===== src/rtl/out_pack_pkg.sv =====
// Purpose: shared constants and queue-entry layout for the output requantise/pack block.
// Latency: n/a (types and constants only).
// Backpressure: n/a.
package out_pack_pkg;

  localparam int OUT_MAX   = 255;
  localparam int MAX_SHIFT = 24;

  // Entry geometry; must agree with the OUT_W/PACK parameters of out_requant_pack.
  localparam int ENT_OUT_W = 8;
  localparam int ENT_PACK  = 4;

  typedef struct packed {
    logic [ENT_PACK*ENT_OUT_W-1:0] data;
    logic [ENT_PACK-1:0]           keep;
    logic                          last;
  } q_entry_t;

endpackage


===== src/rtl/out_word_q.sv =====
// Purpose: small synchronous word FIFO holding packed output words; head is shown combinationally.
// Latency: a word pushed at edge E is visible at the head after E (if the queue was empty).
// Backpressure: push is ignored when full unless a pop happens in the same cycle.
// Ports: clk/rst (sync, active-high), push/push_dat, pop, head_dat, full, empty, count.
module out_word_q #(
  parameter int DEPTH = 2,
  parameter int W     = 37
) (
  input  logic                           clk,
  input  logic                           rst,
  input  logic                           push,
  input  logic [W-1:0]                   push_dat,
  input  logic                           pop,
  output logic [W-1:0]                   head_dat,
  output logic                           full,
  output logic                           empty,
  output logic [$clog2(DEPTH+1)-1:0]     count
);

  localparam int PW = (DEPTH > 1) ? $clog2(DEPTH) : 1;
  localparam int CW = $clog2(DEPTH+1);

  logic [W-1:0]  mem [DEPTH];
  logic [PW-1:0] wr_ptr;
  logic [PW-1:0] rd_ptr;
  logic          do_push;
  logic          do_pop;

  function automatic logic [PW-1:0] ptr_inc(input logic [PW-1:0] p);
    return (p == PW'(DEPTH-1)) ? '0 : p + PW'(1);
  endfunction

  assign full     = (count == CW'(DEPTH));
  assign empty    = (count == '0);
  assign head_dat = mem[rd_ptr];
  // A full queue still accepts a push when the head leaves in the same cycle.
  assign do_push  = push & (~full | pop);
  assign do_pop   = pop & ~empty;

  always_ff @(posedge clk) begin
    if (rst) begin
      wr_ptr <= '0;
      rd_ptr <= '0;
      count  <= '0;
    end else begin
      if (do_push) begin
        mem[wr_ptr] <= push_dat;
        wr_ptr      <= ptr_inc(wr_ptr);
      end
      if (do_pop) rd_ptr <= ptr_inc(rd_ptr);
      case ({do_push, do_pop})
        2'b10:   count <= count + CW'(1);
        2'b01:   count <= count - CW'(1);
        default: count <= count;
      endcase
    end
  end

endmodule


===== src/rtl/out_requant_pack.sv =====
// Purpose: requantise post-ReLU results to 8 bits (round-half-up shift, saturate) and pack PACK per word.
// Latency: element accepted at E0 is packed at E1; a completed word shows on out_* the cycle after E1.
// Backpressure: valid/ready on the output; upstream throttled via stall_req, overflow_err if input dropped.
// Ports: clk, rst, stall, in_valid/in_data/row_last, shift, out_valid/out_data/out_keep/out_last/out_ready,
//        stall_req, busy, overflow_err.
module out_requant_pack
  import out_pack_pkg::*;
#(
  parameter int IN_W    = 25,
  parameter int OUT_W   = 8,
  parameter int PACK    = 4,
  parameter int SHIFT_W = 5,
  parameter int Q_DEPTH = 2
) (
  input  logic                    clk,
  input  logic                    rst,
  input  logic                    stall,
  input  logic                    in_valid,
  input  logic [IN_W-1:0]         in_data,
  input  logic                    row_last,
  input  logic [SHIFT_W-1:0]      shift,
  output logic                    out_valid,
  output logic [PACK*OUT_W-1:0]   out_data,
  output logic [PACK-1:0]         out_keep,
  output logic                    out_last,
  input  logic                    out_ready,
  output logic                    stall_req,
  output logic                    busy,
  output logic                    overflow_err
);

  localparam int LW = (PACK > 1) ? $clog2(PACK) : 1;
  localparam int CW = $clog2(Q_DEPTH+1);

  // Stage 1 (quantised element) and stage 2 (pack accumulator) state.
  logic                  s1_vld;
  logic [OUT_W-1:0]      s1_q;
  logic                  s1_last;
  logic [PACK*OUT_W-1:0] acc;
  logic [PACK-1:0]       keep;
  logic [LW-1:0]         lane_cnt;

  // Quantiser datapath.
  logic [IN_W-1:0]       x;
  logic [SHIFT_W-1:0]    sh;
  logic [IN_W:0]         rnd;
  logic [IN_W:0]         r;
  logic [OUT_W-1:0]      q;

  // Pack / queue control.
  logic [PACK*OUT_W-1:0] acc_nxt;
  logic [PACK-1:0]       keep_nxt;
  logic                  complete;
  logic                  hold;
  logic                  advance;
  logic                  push;
  logic                  pop;
  q_entry_t              push_ent;
  q_entry_t              head_ent;
  logic                  q_full;
  logic                  q_empty;
  logic [CW-1:0]         q_count;

  always_comb begin
    // Negative values cannot legally arrive after ReLU; clamp them to zero anyway.
    x   = in_data[IN_W-1] ? '0 : in_data;
    sh  = (shift > SHIFT_W'(MAX_SHIFT)) ? SHIFT_W'(MAX_SHIFT) : shift;
    rnd = '0;
    if (sh != '0) rnd = (IN_W+1)'(1) << (sh - SHIFT_W'(1));
    // One extra bit of headroom so the rounding add never wraps.
    r   = ({1'b0, x} + rnd) >> sh;
    q   = (|r[IN_W:OUT_W]) ? OUT_W'(OUT_MAX) : r[OUT_W-1:0];
  end

  always_comb begin
    acc_nxt                            = acc;
    acc_nxt[lane_cnt*OUT_W +: OUT_W]   = s1_q;
    keep_nxt                           = keep;
    keep_nxt[lane_cnt]                 = 1'b1;
    complete = s1_vld & ((lane_cnt == LW'(PACK-1)) | s1_last);
    pop      = out_valid & out_ready;
    // A completing word with nowhere to go freezes both stages until a slot opens.
    hold     = complete & q_full & ~pop;
    advance  = ~stall & ~hold;
    push     = advance & complete;
    push_ent = '{data: acc_nxt, keep: keep_nxt, last: s1_last};
  end

  always_ff @(posedge clk) begin
    if (rst) begin
      s1_vld       <= 1'b0;
      s1_q         <= '0;
      s1_last      <= 1'b0;
      acc          <= '0;
      keep         <= '0;
      lane_cnt     <= '0;
      overflow_err <= 1'b0;
    end else begin
      if (advance) begin
        s1_vld  <= in_valid;
        s1_q    <= q;
        s1_last <= row_last & in_valid;
        if (s1_vld) begin
          if (complete) begin
            acc      <= '0;
            keep     <= '0;
            lane_cnt <= '0;
          end else begin
            acc      <= acc_nxt;
            keep     <= keep_nxt;
            lane_cnt <= lane_cnt + LW'(1);
          end
        end
      end
      if (in_valid & ~stall & hold) overflow_err <= 1'b1;
    end
  end

  out_word_q #(
    .DEPTH (Q_DEPTH),
    .W     ($bits(q_entry_t))
  ) u_word_q (
    .clk      (clk),
    .rst      (rst),
    .push     (push),
    .push_dat (push_ent),
    .pop      (pop),
    .head_dat (head_ent),
    .full     (q_full),
    .empty    (q_empty),
    .count    (q_count)
  );

  // Stale queue storage is masked so outputs read zero whenever nothing is offered.
  assign out_valid = ~q_empty;
  assign out_data  = q_empty ? '0 : head_ent.data;
  assign out_keep  = q_empty ? '0 : head_ent.keep;
  assign out_last  = q_empty ? 1'b0 : head_ent.last;
  assign stall_req = (q_count == CW'(Q_DEPTH)) | hold;
  assign busy      = s1_vld | (lane_cnt != '0) | (q_count != '0);

endmodule


===== config.mk =====
export PLATFORM = ihp-sg13g2
export DESIGN_NAME = out_requant_pack
export DESIGN_NICKNAME = d
export VERILOG_FILES = /design/src/rtl/out_pack_pkg.sv /design/src/rtl/out_word_q.sv /design/src/rtl/out_requant_pack.sv
export SDC_FILE = /design/constraint.sdc
export NUM_CORES = 1
export LEC_CHECK = 0
export BUFFER_PORTS_ARGS = -buffer_cell sg13g2_buf_2
export CAP_MARGIN = 20
export CORE_MARGIN = 24
export CORE_UTILIZATION = 58
export DETAILED_ROUTE_END_ITERATION = 16
export HOLD_SLACK_MARGIN = 0.02
export PLACE_DENSITY = 0.75
export REMOVE_ABC_BUFFERS = 1
export SLEW_MARGIN = 20
export SYNTH_ARGS = -nofsm -noshare
export SYNTH_HDL_FRONTEND = slang
export SYNTH_SLANG_ARGS = --single-unit

===== constraint.sdc =====
create_clock -name clk -period 9.8 [get_ports clk]
set_input_delay 2.94 -clock clk [delete_from_list [all_inputs] [get_ports clk]]
set_output_delay 2.94 -clock clk [all_outputs]
set_load 0.005 [all_outputs]

==> flow_summary.yaml, run 1 <==
synth:
  synth.largest_area_cell: "dfrbpq_1"
  syn_avg_cell_area_sq_um: 13.6
  synth_area_leaders: "dfrbpq_1 (33%), mux2_1 (8.9%), a21oi_1 (6.2%)"
  syn_inst: 1386
  ys.flop_type: "dfrbpq_1"
  yosys_warnings: 1
  synth_top_area_frac: 0.332
  ys_seq_area_frac: 0.332
  ys_types: 39
  ys_ff_latch: 128
  synth.cell_area_sq_um: 18900
layout:
  drive_gt1_frac: 0.0905
  final_core_util: 0.676
  design_area_sq_um: 21600
  final_common_cell: "nor2_1"
  fin_nets: 1652
  area_delta_synth_final_pct: 14.5
  final_cell_mix: "nor2_1 (153), nand2_1 (136), a21oi_1 (129)"
  num_antenna_cells: 0
  n_fill_cell: 1636
floorplanning:
  dieWidth_um: 228
  pin_count: 77
  core-area_sq_um: 32000
  die_y_um: 228
  die_area_sq_um: 52200
  start_util: 0.590
  taps: 0
  rows: 47
worst_setup_path:
  worst_r2r_path_depth: 11
  path_delay_family: "simple AND/OR/NAND/NOR gates"
  cpPeakStageDelay_ps: 410
  crit_slowest_cell: "a22oi_1"
  cp_num_buf_inv: 2
  cp-start-kind: "primary input"
  path_cells: "buf_2, buf_1, nand3b_1, nor2_1, a221oi_1, nor4_2, a21o_2, nand4_1, a21oi_1, a21oi_1, a21o_1, mux4_1, nor3_1, nand4_1, a22oi_1, a21oi_2"
  worstPathArrival_ps: 6210
  path_class: "primary input to flip-flop"
  worstPathRequired_ps: 10020
  worst_setup_path_end_kind: "flip-flop"
  path_depth: 16
  path_max_fanout: 8
sta:
  rsz0062_at_grt: "no"
  clock_skew_ps: 6.57
  fmax_ghz: 0.167
  drv_fanout: 1
  fin_crit_sh: 0.612
  finalHoldWorstSlack_ps: 269
  setup_viol_count_final: 0
  tns_ps: 0
  min_period_ps: 5990
  finalHoldViolCount: 0
  tightest_slew_ps: 608
  slew_headroom: 0.757
  slew_viol_final: 0
drt:
  route.detailed.drc: 0
  drt_wl_total_mm: 42.6
  via_per_inst: 6.59
  drt_iter0_drc: 777
  ant_nets: 0
  vias: 10600
  wl_per_cell_um: 26.4
  drtPass1Iterations: 5
clocking:
  postCtsSetupBuffers: 0
  cts.repair.resized: 0
  cts.sinks: 128
  cts_inserted_buffers: 49
  clk_latency_ps: 360
  cts_max_level: 5
  hold_buffers: 0
  root_buffer: "buf_8"
  ctsLongestPathBuffers: 3
  cts_tree: "done"
  clk_pin_slew_worst_paths_ps: 20
power_and_ir_drop:
  p_leak_nw: 762
  cellPowerDensity_nw_per_um2: 71.9
  irDropWorstVdd_v: 0.00164
global_route:
  gr-total-overflow: 0
  grt_max_degree: 17
  use_metal2: 0.285
  grt_busiest_layer: "Metal2"
  gr-usage-all-layers: 0.108
  gr-usage-metal4: 0.00746
  grt_use_metal3: 0.154
  grt_pass1_wl_mm: 66.4
  grt_pass1_vias: 10300
  antenna_found_initial: 0
place:
  gp_congestion: 0.570
  place_area_sq_um: 20100
  dp_hpwl_mm: 33.6
  io_buffer_count: 76
flow_run:
  cap_viol_max_count: 0
outcome:
  outcome: "complete, but fails checks"
  violations: "max-fanout violations"
hold_path:
  min_path_type: "flip-flop to flip-flop"
  min_path_cells: 1
[Yosys cell counts (3+ instances only)]
cell type,n
or3_1,11
buf_2,13
xor2_1,5
nor3_1,39
or4_1,3
buf_1,107
buf_4,3
dfrbpq_1,128
a21oi_2,8
o21ai_1,111
mux2_1,93
and2_1,30
inv_1,31
nor4_2,3
a21oi_1,129
a21o_1,25
and3_1,11
mux4_1,3
xnor2_1,31
a221oi_1,26
nand3b_1,17
nor3_2,3
buf_8,7
nand3_1,39
a22oi_1,50
nor4_1,18
or2_1,20
nand2b_1,57
and4_1,11
nor2b_2,4
nor2b_1,35
nand4_1,21
nand2_1,136
nor2_1,153
[worst paths after layout]
check	from	end	slack [ps]
setup / recovery	shift[0]	s1_q[1]	3810
hold / removal	acc[28]	acc[28]	270
setup reg to reg	lane_cnt[1]	u_word_q.mem[0][20]	6800
hold reg to reg	acc[28]	acc[28]	270
[layer usage]
layer / up-vias / routed length [um]
Metal5: - / 70
Metal4: 12 / 3530
Metal3: 478 / 17100
Metal2: 4850 / 21900
Metal1: 5295 / -
[kinds of logic (layout without fill, tap and decap cells)]
logic type	Yosys count	after routing	synth area share
DFF	128	128	0.332
other	1	128	0.000385
xor gates and xnor gates	36	36	0.0277
muxes	96	96	0.0955
and+or+nand+nor	613	613	0.287
buffers and inverters	162	263	0.0698
AOI/OAI and AO/OA	350	350	0.188
[where the power goes]
part | internal (mW) | switching, mW
Combinational | 0.0539 | 0.0968
Sequential | 0.722 | 0.00885
Clock | 0.483 | 0.190
Total | 1.26 | 0.296
[cell type report]
cell class              instances  area [sq um]  share of cell area
clock buffers                  49          1500              0.0696
multi-input cells            1095         11300               0.522
inverters                      31           169             0.00781
flip-flops and latches        128          6270               0.290
repair buffers                183          1470              0.0678
tie cells                     128           929              0.0430
[sequential cells by signal (all words and copies together) (netlist names), 2 cells and up, named ones only]
name / flops
keep: 4
lane_cnt: 2
acc: 32
u_word_q.mem: 74
s1_q: 8
u_word_q.count: 2
[through the flow]
| step | power [mW] | worst slack (ps) | std cells |
|---|---|---|---|
| global route | 1.60 | 3570 | 1614 |
| finish | 1.56 | 3810 | 1614 |
| CTS | 1.56 | 3880 | 1614 |
| floorplan | 0.828 | 3720 | 1382 |
| detailed placement | 0.882 | 3510 | 1565 |
| global placement | 0.880 | 3550 | 1565 |
(Power assumes the default switching activity.)
==> run 2, diff against run 1 <==
--- a/config.mk
+++ b/config.mk
@@ -8,10 +8,10 @@
 export BUFFER_PORTS_ARGS = -buffer_cell sg13g2_buf_2
 export CAP_MARGIN = 20
 export CORE_MARGIN = 24
-export CORE_UTILIZATION = 58
+export CORE_UTILIZATION = 56
 export DETAILED_ROUTE_END_ITERATION = 16
 export HOLD_SLACK_MARGIN = 0.02
-export PLACE_DENSITY = 0.75
+export PLACE_DENSITY = 0.76
 export REMOVE_ABC_BUFFERS = 1
 export SLEW_MARGIN = 20
 export SYNTH_ARGS = -nofsm -noshare
==> constraint.sdc (replaced) <==
create_clock -name clk -period 5.4 [get_ports clk]
set_input_delay 1.62 -clock clk [delete_from_list [all_inputs] [get_ports clk]]
set_output_delay 1.62 -clock clk [all_outputs]
set_load 0.005 [all_outputs]
==> run 2 against run 1 <==
Against the previous run: the run still ends with max-fanout violations unresolved; flip-flop and latch count stayed put; final cell count rose by 0.62%; sequential power increased by 82%; via count up 0.82%; non-clock buffer count increased by 10.
==> flow_summary.yaml, run 2 (synthesis gave the netlist of run 1 again) <==
power_and_ir_drop:
  p_leak_nw: 795
  irDropWorstVdd_v: 0.00512
  cellPowerDensity_nw_per_um2: 130
layout:
  reg.largest.list: "u_word_q.mem x74, acc x32, s1_q x8"
  fin_nets: 1662
  largest_reg_flops: 74
  top_register: "u_word_q.mem"
  area_delta_synth_final_pct: 15.0
  n_fill_cell: 1664
  num_antenna_cells: 0
  final_cell_mix: "nor2_1 (153), nand2_1 (136), a21oi_1 (129)"
  final_common_cell: "nor2_1"
  drive_gt1_frac: 0.0924
sta:
  tightest_slew_ps: 597
  rsz0062_at_grt: "no"
  worst_slack_ps: 857
  slew_headroom: 0.762
  setup_viol_count_final: 0
  drv_fanout: 1
  finalHoldViolCount: 0
  min_period_ps: 4540
  slew_viol_final: 0
  clock_skew_ps: 9.04
  fin_crit_sh: 0.841
  fmax_ghz: 0.220
  tns_ps: 0
hold_path:
  min_path_type: "flip-flop to flip-flop"
  holdCritStartpoint: "keep[3]"
floorplanning:
  start_util: 0.579
  core-area_sq_um: 32600
  taps: 0
  rows: 47
  dieWidth_um: 232
  pin_count: 77
  die_area_sq_um: 53600
  die_y_um: 232
worst_setup_path:
  worst_setup_path_end_kind: "flip-flop"
  cpPeakStageDelay_ps: 430
  path_max_fanout: 8
  cp-start-kind: "primary input"
  worstPathArrival_ps: 4760
  worstPathRequired_ps: 5610
  reg2reg_from: "s1_last"
  path_delay_family: "simple AND/OR/NAND/NOR gates"
  path_class: "primary input to flip-flop"
  cpMostUsedCell: "buf_1"
  cp_num_buf_inv: 4
  path_cells: "buf_2, buf_1, nor2b_1, buf_1, and3_1, or4_1, a21oi_1, a21o_2, nand4_1, buf_1, nand2_1, a221oi_1, nor2_1, mux4_1, nor3_1, nand4_1, a22oi_1, a21oi_2"
  crit_slowest_cell: "a22oi_1"
  critPathLaunch: "shift[3]"
drt:
  drt_wl_total_mm: 43.4
  drtPass1Iterations: 7
  via_per_inst: 6.60
  ant_nets: 0
  drt_iter0_drc: 783
  wl_per_cell_um: 26.7
  vias: 10700
  route.detailed.drc: 0
global_route:
  grt_pass1_vias: 10300
  grt_busiest_layer: "Metal2"
  gr-total-overflow: 0
  gr-usage-all-layers: 0.104
  gr-usage-metal4: 0.00780
  grt_max_degree: 17
  grt_use_metal3: 0.150
  grt_pass1_wl_mm: 67.8
  use_metal2: 0.273
  antenna_found_initial: 0
clocking:
  cts.sinks: 128
  ctsLongestPathBuffers: 3
  postCtsSetupBuffers: 0
  cts_tree: "done"
  cts_inserted_buffers: 49
  hold_buffers: 0
  cts.repair.resized: 0
  cts_max_level: 5
  clk_pin_slew_worst_paths_ps: 20
  root_buffer: "buf_8"
  clk_latency_ps: 360
outcome:
  violations: "max-fanout violations"
  outcome: "complete, but fails checks"
place:
  gp_congestion: 0.542
  dp_hpwl_mm: 34.3
  io_buffer_count: 76
  pre_cts_slack_ps: 533
flow_run:
  cap_viol_max_count: 0
[run 2: cell count changes in the layout (fill, tap and decap cells not counted), sizes merged]
cell,before,now
buf,232,242
[run 2: layout make-up]
type | instances | area [sq um] | area share
clock buffers | 49 | 1500 | 0.0693
inverters | 31 | 169 | 0.00778
multi-input cells | 1095 | 11300 | 0.520
flip-flops and latches | 128 | 6270 | 0.289
tie cells | 128 | 929 | 0.0428
repair buffers | 193 | 1550 | 0.0712
[run 2: metal layers]
layer	vias up	part of all wire	routed length (um)
Metal5	-	0.0032	139
Metal3	509	0.40	17500
Metal4	17	0.084	3640
Metal1	5308	-	-
Metal2	4888	0.51	22100
[run 2: worst paths after layout]
| check | to | slack (ps) | cells past startpoint |
|---|---|---|---|
| hold reg to reg | keep[3] | 270 | 1 |
| hold / removal | keep[3] | 270 | 1 |
| setup / recovery | s1_q[2] | 860 | 18 |
| setup reg to reg | u_word_q.mem[0][8] | 2580 | 11 |
[run 2: power by group]
| part | switching, mW | internal, mW | total [mW] |
|---|---|---|---|
| sequential | 0.0152 | 1.31 | 1.33 |
| combinational | 0.176 | 0.0987 | 0.275 |
| clock | 0.350 | 0.876 | 1.23 |
[run 2: worst register-to-register path, stage delays in order (launching register included)]
cell      delay (ps)
dfrbpq_1         270
a21oi_1          250
nor2_1           150
nor2_1           320
and2_1           250
nand2_1          200
nor3_1           520
buf_2            300
buf_2            170
buf_1            160
nor2_1            60
a21oi_1           60
[run 2: per-stage QoR]
| stage | hold WS, ps | area [sq um] | cells | util | power [mW] |
|---|---|---|---|---|---|
| after floorplan | 254 | 18600 | 1382 | - | 1.50 |
| after global placement | 263 | 20200 | 1575 | 0.620 | 1.60 |
| after detailed placement | 265 | 20200 | 1575 | 0.620 | 1.60 |
| after CTS | 277 | 21700 | 1624 | 0.666 | 2.83 |
| after global routing | 281 | 21700 | 1624 | 0.666 | 2.91 |
| final | 273 | 21700 | 1624 | 0.666 | 2.83 |
==> run 3, diff against run 2 <==
--- a/config.mk
+++ b/config.mk
@@ -5,10 +5,11 @@
 export SDC_FILE = /design/constraint.sdc
 export NUM_CORES = 1
 export LEC_CHECK = 0
+export ABC_AREA = 1
 export BUFFER_PORTS_ARGS = -buffer_cell sg13g2_buf_2
 export CAP_MARGIN = 20
 export CORE_MARGIN = 24
-export CORE_UTILIZATION = 56
+export CORE_UTILIZATION = 55
 export DETAILED_ROUTE_END_ITERATION = 16
 export HOLD_SLACK_MARGIN = 0.02
 export PLACE_DENSITY = 0.76
==> constraint.sdc (replaced) <==
create_clock -name clk -period 3.9 [get_ports clk]
set_input_delay 1.17 -clock clk [delete_from_list [all_inputs] [get_ports clk]]
set_output_delay 1.17 -clock clk [all_outputs]
set_load 0.005 [all_outputs]
==> run 3 against run 2 <==
Against the previous run: the flow still finishes with violations (max-fanout violations); clock skew grew 2.3 ps; die area shrank 13%; total power grew 37%; largest power group unchanged.
==> flow_summary.yaml, run 3 <==
sta:
  finalHoldViolCount: 0
  slew_headroom: 0.870
  rsz0062_at_grt: "yes"
  tns_ps: 0
  setup_viol_count_final: 0
  slew_viol_final: 0
  clock_skew_ps: 11.3
  worst_slack_ps: 48.3
  fmax_ghz: 0.260
  min_period_ps: 3850
  fin_crit_sh: 0.988
  finalHoldWorstSlack_ps: 272
  tightest_slew_ps: 325
  drv_fanout: 1
floorplanning:
  die_y_um: 216
  start_util: 0.570
  die_area_sq_um: 46700
  taps: 0
  rows: 43
  dieWidth_um: 216
  core-area_sq_um: 27300
  pin_count: 77
global_route:
  grt_pass1_vias: 8769
  grt_max_degree: 17
  grt_pass1_wl_mm: 53.7
  use_metal2: 0.236
  gr-usage-metal4: 0.00221
  gr-total-overflow: 0
  grt_use_metal3: 0.147
  grt_busiest_layer: "Metal2"
  gr-usage-all-layers: 0.0938
  antenna_found_initial: 0
synth:
  syn_inst: 1180
  yosys_warnings: 1
  ys_seq_area_frac: 0.403
  ys.flop_type: "dfrbpq_1"
  synth_compound_area_frac: 0.156
  ys_ff_latch: 128
  synth_mux_area_frac: 0.0268
  synth_top_area_frac: 0.403
  synth_comb_area_leader: "simple AND/OR/NAND/NOR gates"
  ys_types: 32
  synthSimpleGateAreaFrac: 0.315
  synth_xor_area_frac: 0.0196
  yosys.cell_count.top_type: "nand2_1"
  synth.cell_area_sq_um: 15600
  synth.largest_area_cell: "dfrbpq_1"
  synth_area_leaders: "dfrbpq_1 (40%), nand2_1 (7.4%), a21oi_1 (7.3%)"
  syn_avg_cell_area_sq_um: 13.2
  yosys-top-cells-count: "nand2_1 (159), nor2_1 (148), dfrbpq_1 (128)"
power_and_ir_drop:
  pwr-share-seq: 0.470
  cellPowerDensity_nw_per_um2: 194
  p_leak_nw: 572
  p_int_mw: 3.16
  p_comb_frac: 0.090
  p_sw_mw: 0.714
  irDropWorstVdd_v: 0.00434
  p_clk_frac: 0.440
  power.total_mw: 3.87
  swShare: 0.184
outcome:
  outcome: "complete, but fails checks"
  violations: "max-fanout violations"
layout:
  num_antenna_cells: 0
  drive_gt1_frac: 0.139
  area_delta_synth_final_pct: 28.3
  instances_no_fill: 1600
  top_register: "u_word_q.mem"
  final_cell_mix: "buf_1 (236), nand2_1 (149), nor2_1 (146)"
  reg.largest.list: "u_word_q.mem x74, acc x32, s1_q x8"
  n_fill_cell: 1345
  largest_reg_flops: 74
  fin_nets: 1638
  final_common_cell: "buf_1"
clocking:
  cts.sinks: 128
  root_buffer: "buf_8"
  hold_buffers: 0
  ctsLongestPathBuffers: 3
  cts_tree: "done"
  cts_max_level: 5
  clk_pin_slew_worst_paths_ps: 20
  clk_latency_ps: 370
  cts_inserted_buffers: 49
drt:
  metal3WireLength_mm: 14.1
  drt_iter0_drc: 468
  vias: 8734
  route.detailed.drc: 0
  ant_nets: 0
  dr_wl_metal4_mm: 1.15
  drt-metal2-wl_mm: 18.0
  wl_per_cell_um: 20.8
  via_per_inst: 5.46
  drtPass1Iterations: 4
  drt_wl_total_mm: 33.2
worst_setup_path:
  reg2reg_from: "lane_cnt[0]"
  cpPeakStageDelay_ps: 170
  worst_setup_path_end_kind: "flip-flop"
  worstPathArrival_ps: 4090
  r2r-end: "u_word_q.mem[0][23]"
  worst_r2r_path_depth: 17
  worst-r2r-setup-slack_ps: 1520
  path_class: "primary input to flip-flop"
  crit_slowest_cell: "nand4_1"
  worstPathRequired_ps: 4140
  cp-start-kind: "primary input"
  cpMostUsedCell: "nand2_2"
  crit_end: "s1_q[3]"
  path_max_fanout: 6
  critPathLaunch: "shift[1]"
place:
  pre_cts_slack_ps: -277
  gp_congestion: 0.506
  dp.cells: 1529
  dp_hpwl_mm: 25.5
  io_buffer_count: 76
hold_path:
  holdCritStartpoint: "acc[27]"
  min_path_cells: 1
  min_path_type: "flip-flop to flip-flop"
flow_run:
  cap_viol_max_count: 0
==> run 3: repair_timing <==
| action | in CTS | in global routing |
|---|---|---|
| endpoints found under the setup margin | 0 | 8 |
| setup buffers | 0 | 23 |
| gates resized for setup | 0 | 24 |
==> run 3: worst min-delay path by stage <==
stage / endpoint / slack, ps
after global placement: acc[28] / 270
after detailed placement: acc[27] / 270
after CTS: acc[27] / 270
after global routing: acc[27] / 290
final: acc[27] / 270
after floorplan: keep[3] / 250
==> run 3: routing by layer <==
metal | share of wire | vias up
Metal3 | 0.42 | 195
Metal1 | - | 4704
Metal2 | 0.54 | 3835
Metal5 | 0 | -
Metal4 | 0.035 | 0
==> run 3: cells by family (layout without fill, tap and decap cells) <==
| kind of cell | count (synthesis) | count (layout) |
|---|---|---|
| xor+xnor | 21 | 21 |
| other cells | 1 | 128 |
| flops | 128 | 128 |
| mux | 23 | 23 |
| simple gates | 574 | 574 |
| buf+inv | 182 | 475 |
| compound gates | 251 | 251 |
==> run 3: per-stage QoR <==
step | cell area, sq um | utilization
floorplan | 15900 | -
global placement | 18200 | 0.665
detailed placement | 18200 | 0.665
CTS | 19700 | 0.720
global route | 20000 | 0.731
finish | 20000 | 0.731
==> run 3: final cells by class <==
| type | count | area [sq um] | share of cell area |
|---|---|---|---|
| multi-input cells | 869 | 8140 | 0.408 |
| repair buffers | 317 | 2510 | 0.126 |
| flip-flops and latches | 128 | 6270 | 0.314 |
| tie cells | 128 | 929 | 0.0465 |
| clock buffers | 49 | 1500 | 0.0753 |
| inverters | 109 | 613 | 0.0307 |
==> run 3: critical path: cells and delay by family <==
| family | cells | cell delay (ps) |
|---|---|---|
| buffers and inverters | 5 | 410 |
| AOI/OAI and AO/OA | 3 | 330 |
| and+or+nand+nor | 33 | 2190 |
==> run 3: power by group through the flow <==
| stage | sequential, mW | clock [mW] | combinational, mW |
|---|---|---|---|
| CTS | 1.82 | 1.72 | 0.326 |
| finish | 1.82 | 1.70 | 0.349 |
| detailed placement | 1.83 | 0 | 0.323 |
| global route | 1.82 | 1.78 | 0.391 |
| global placement | 1.83 | 0 | 0.318 |
| floorplan | 1.83 | 0 | 0.202 |
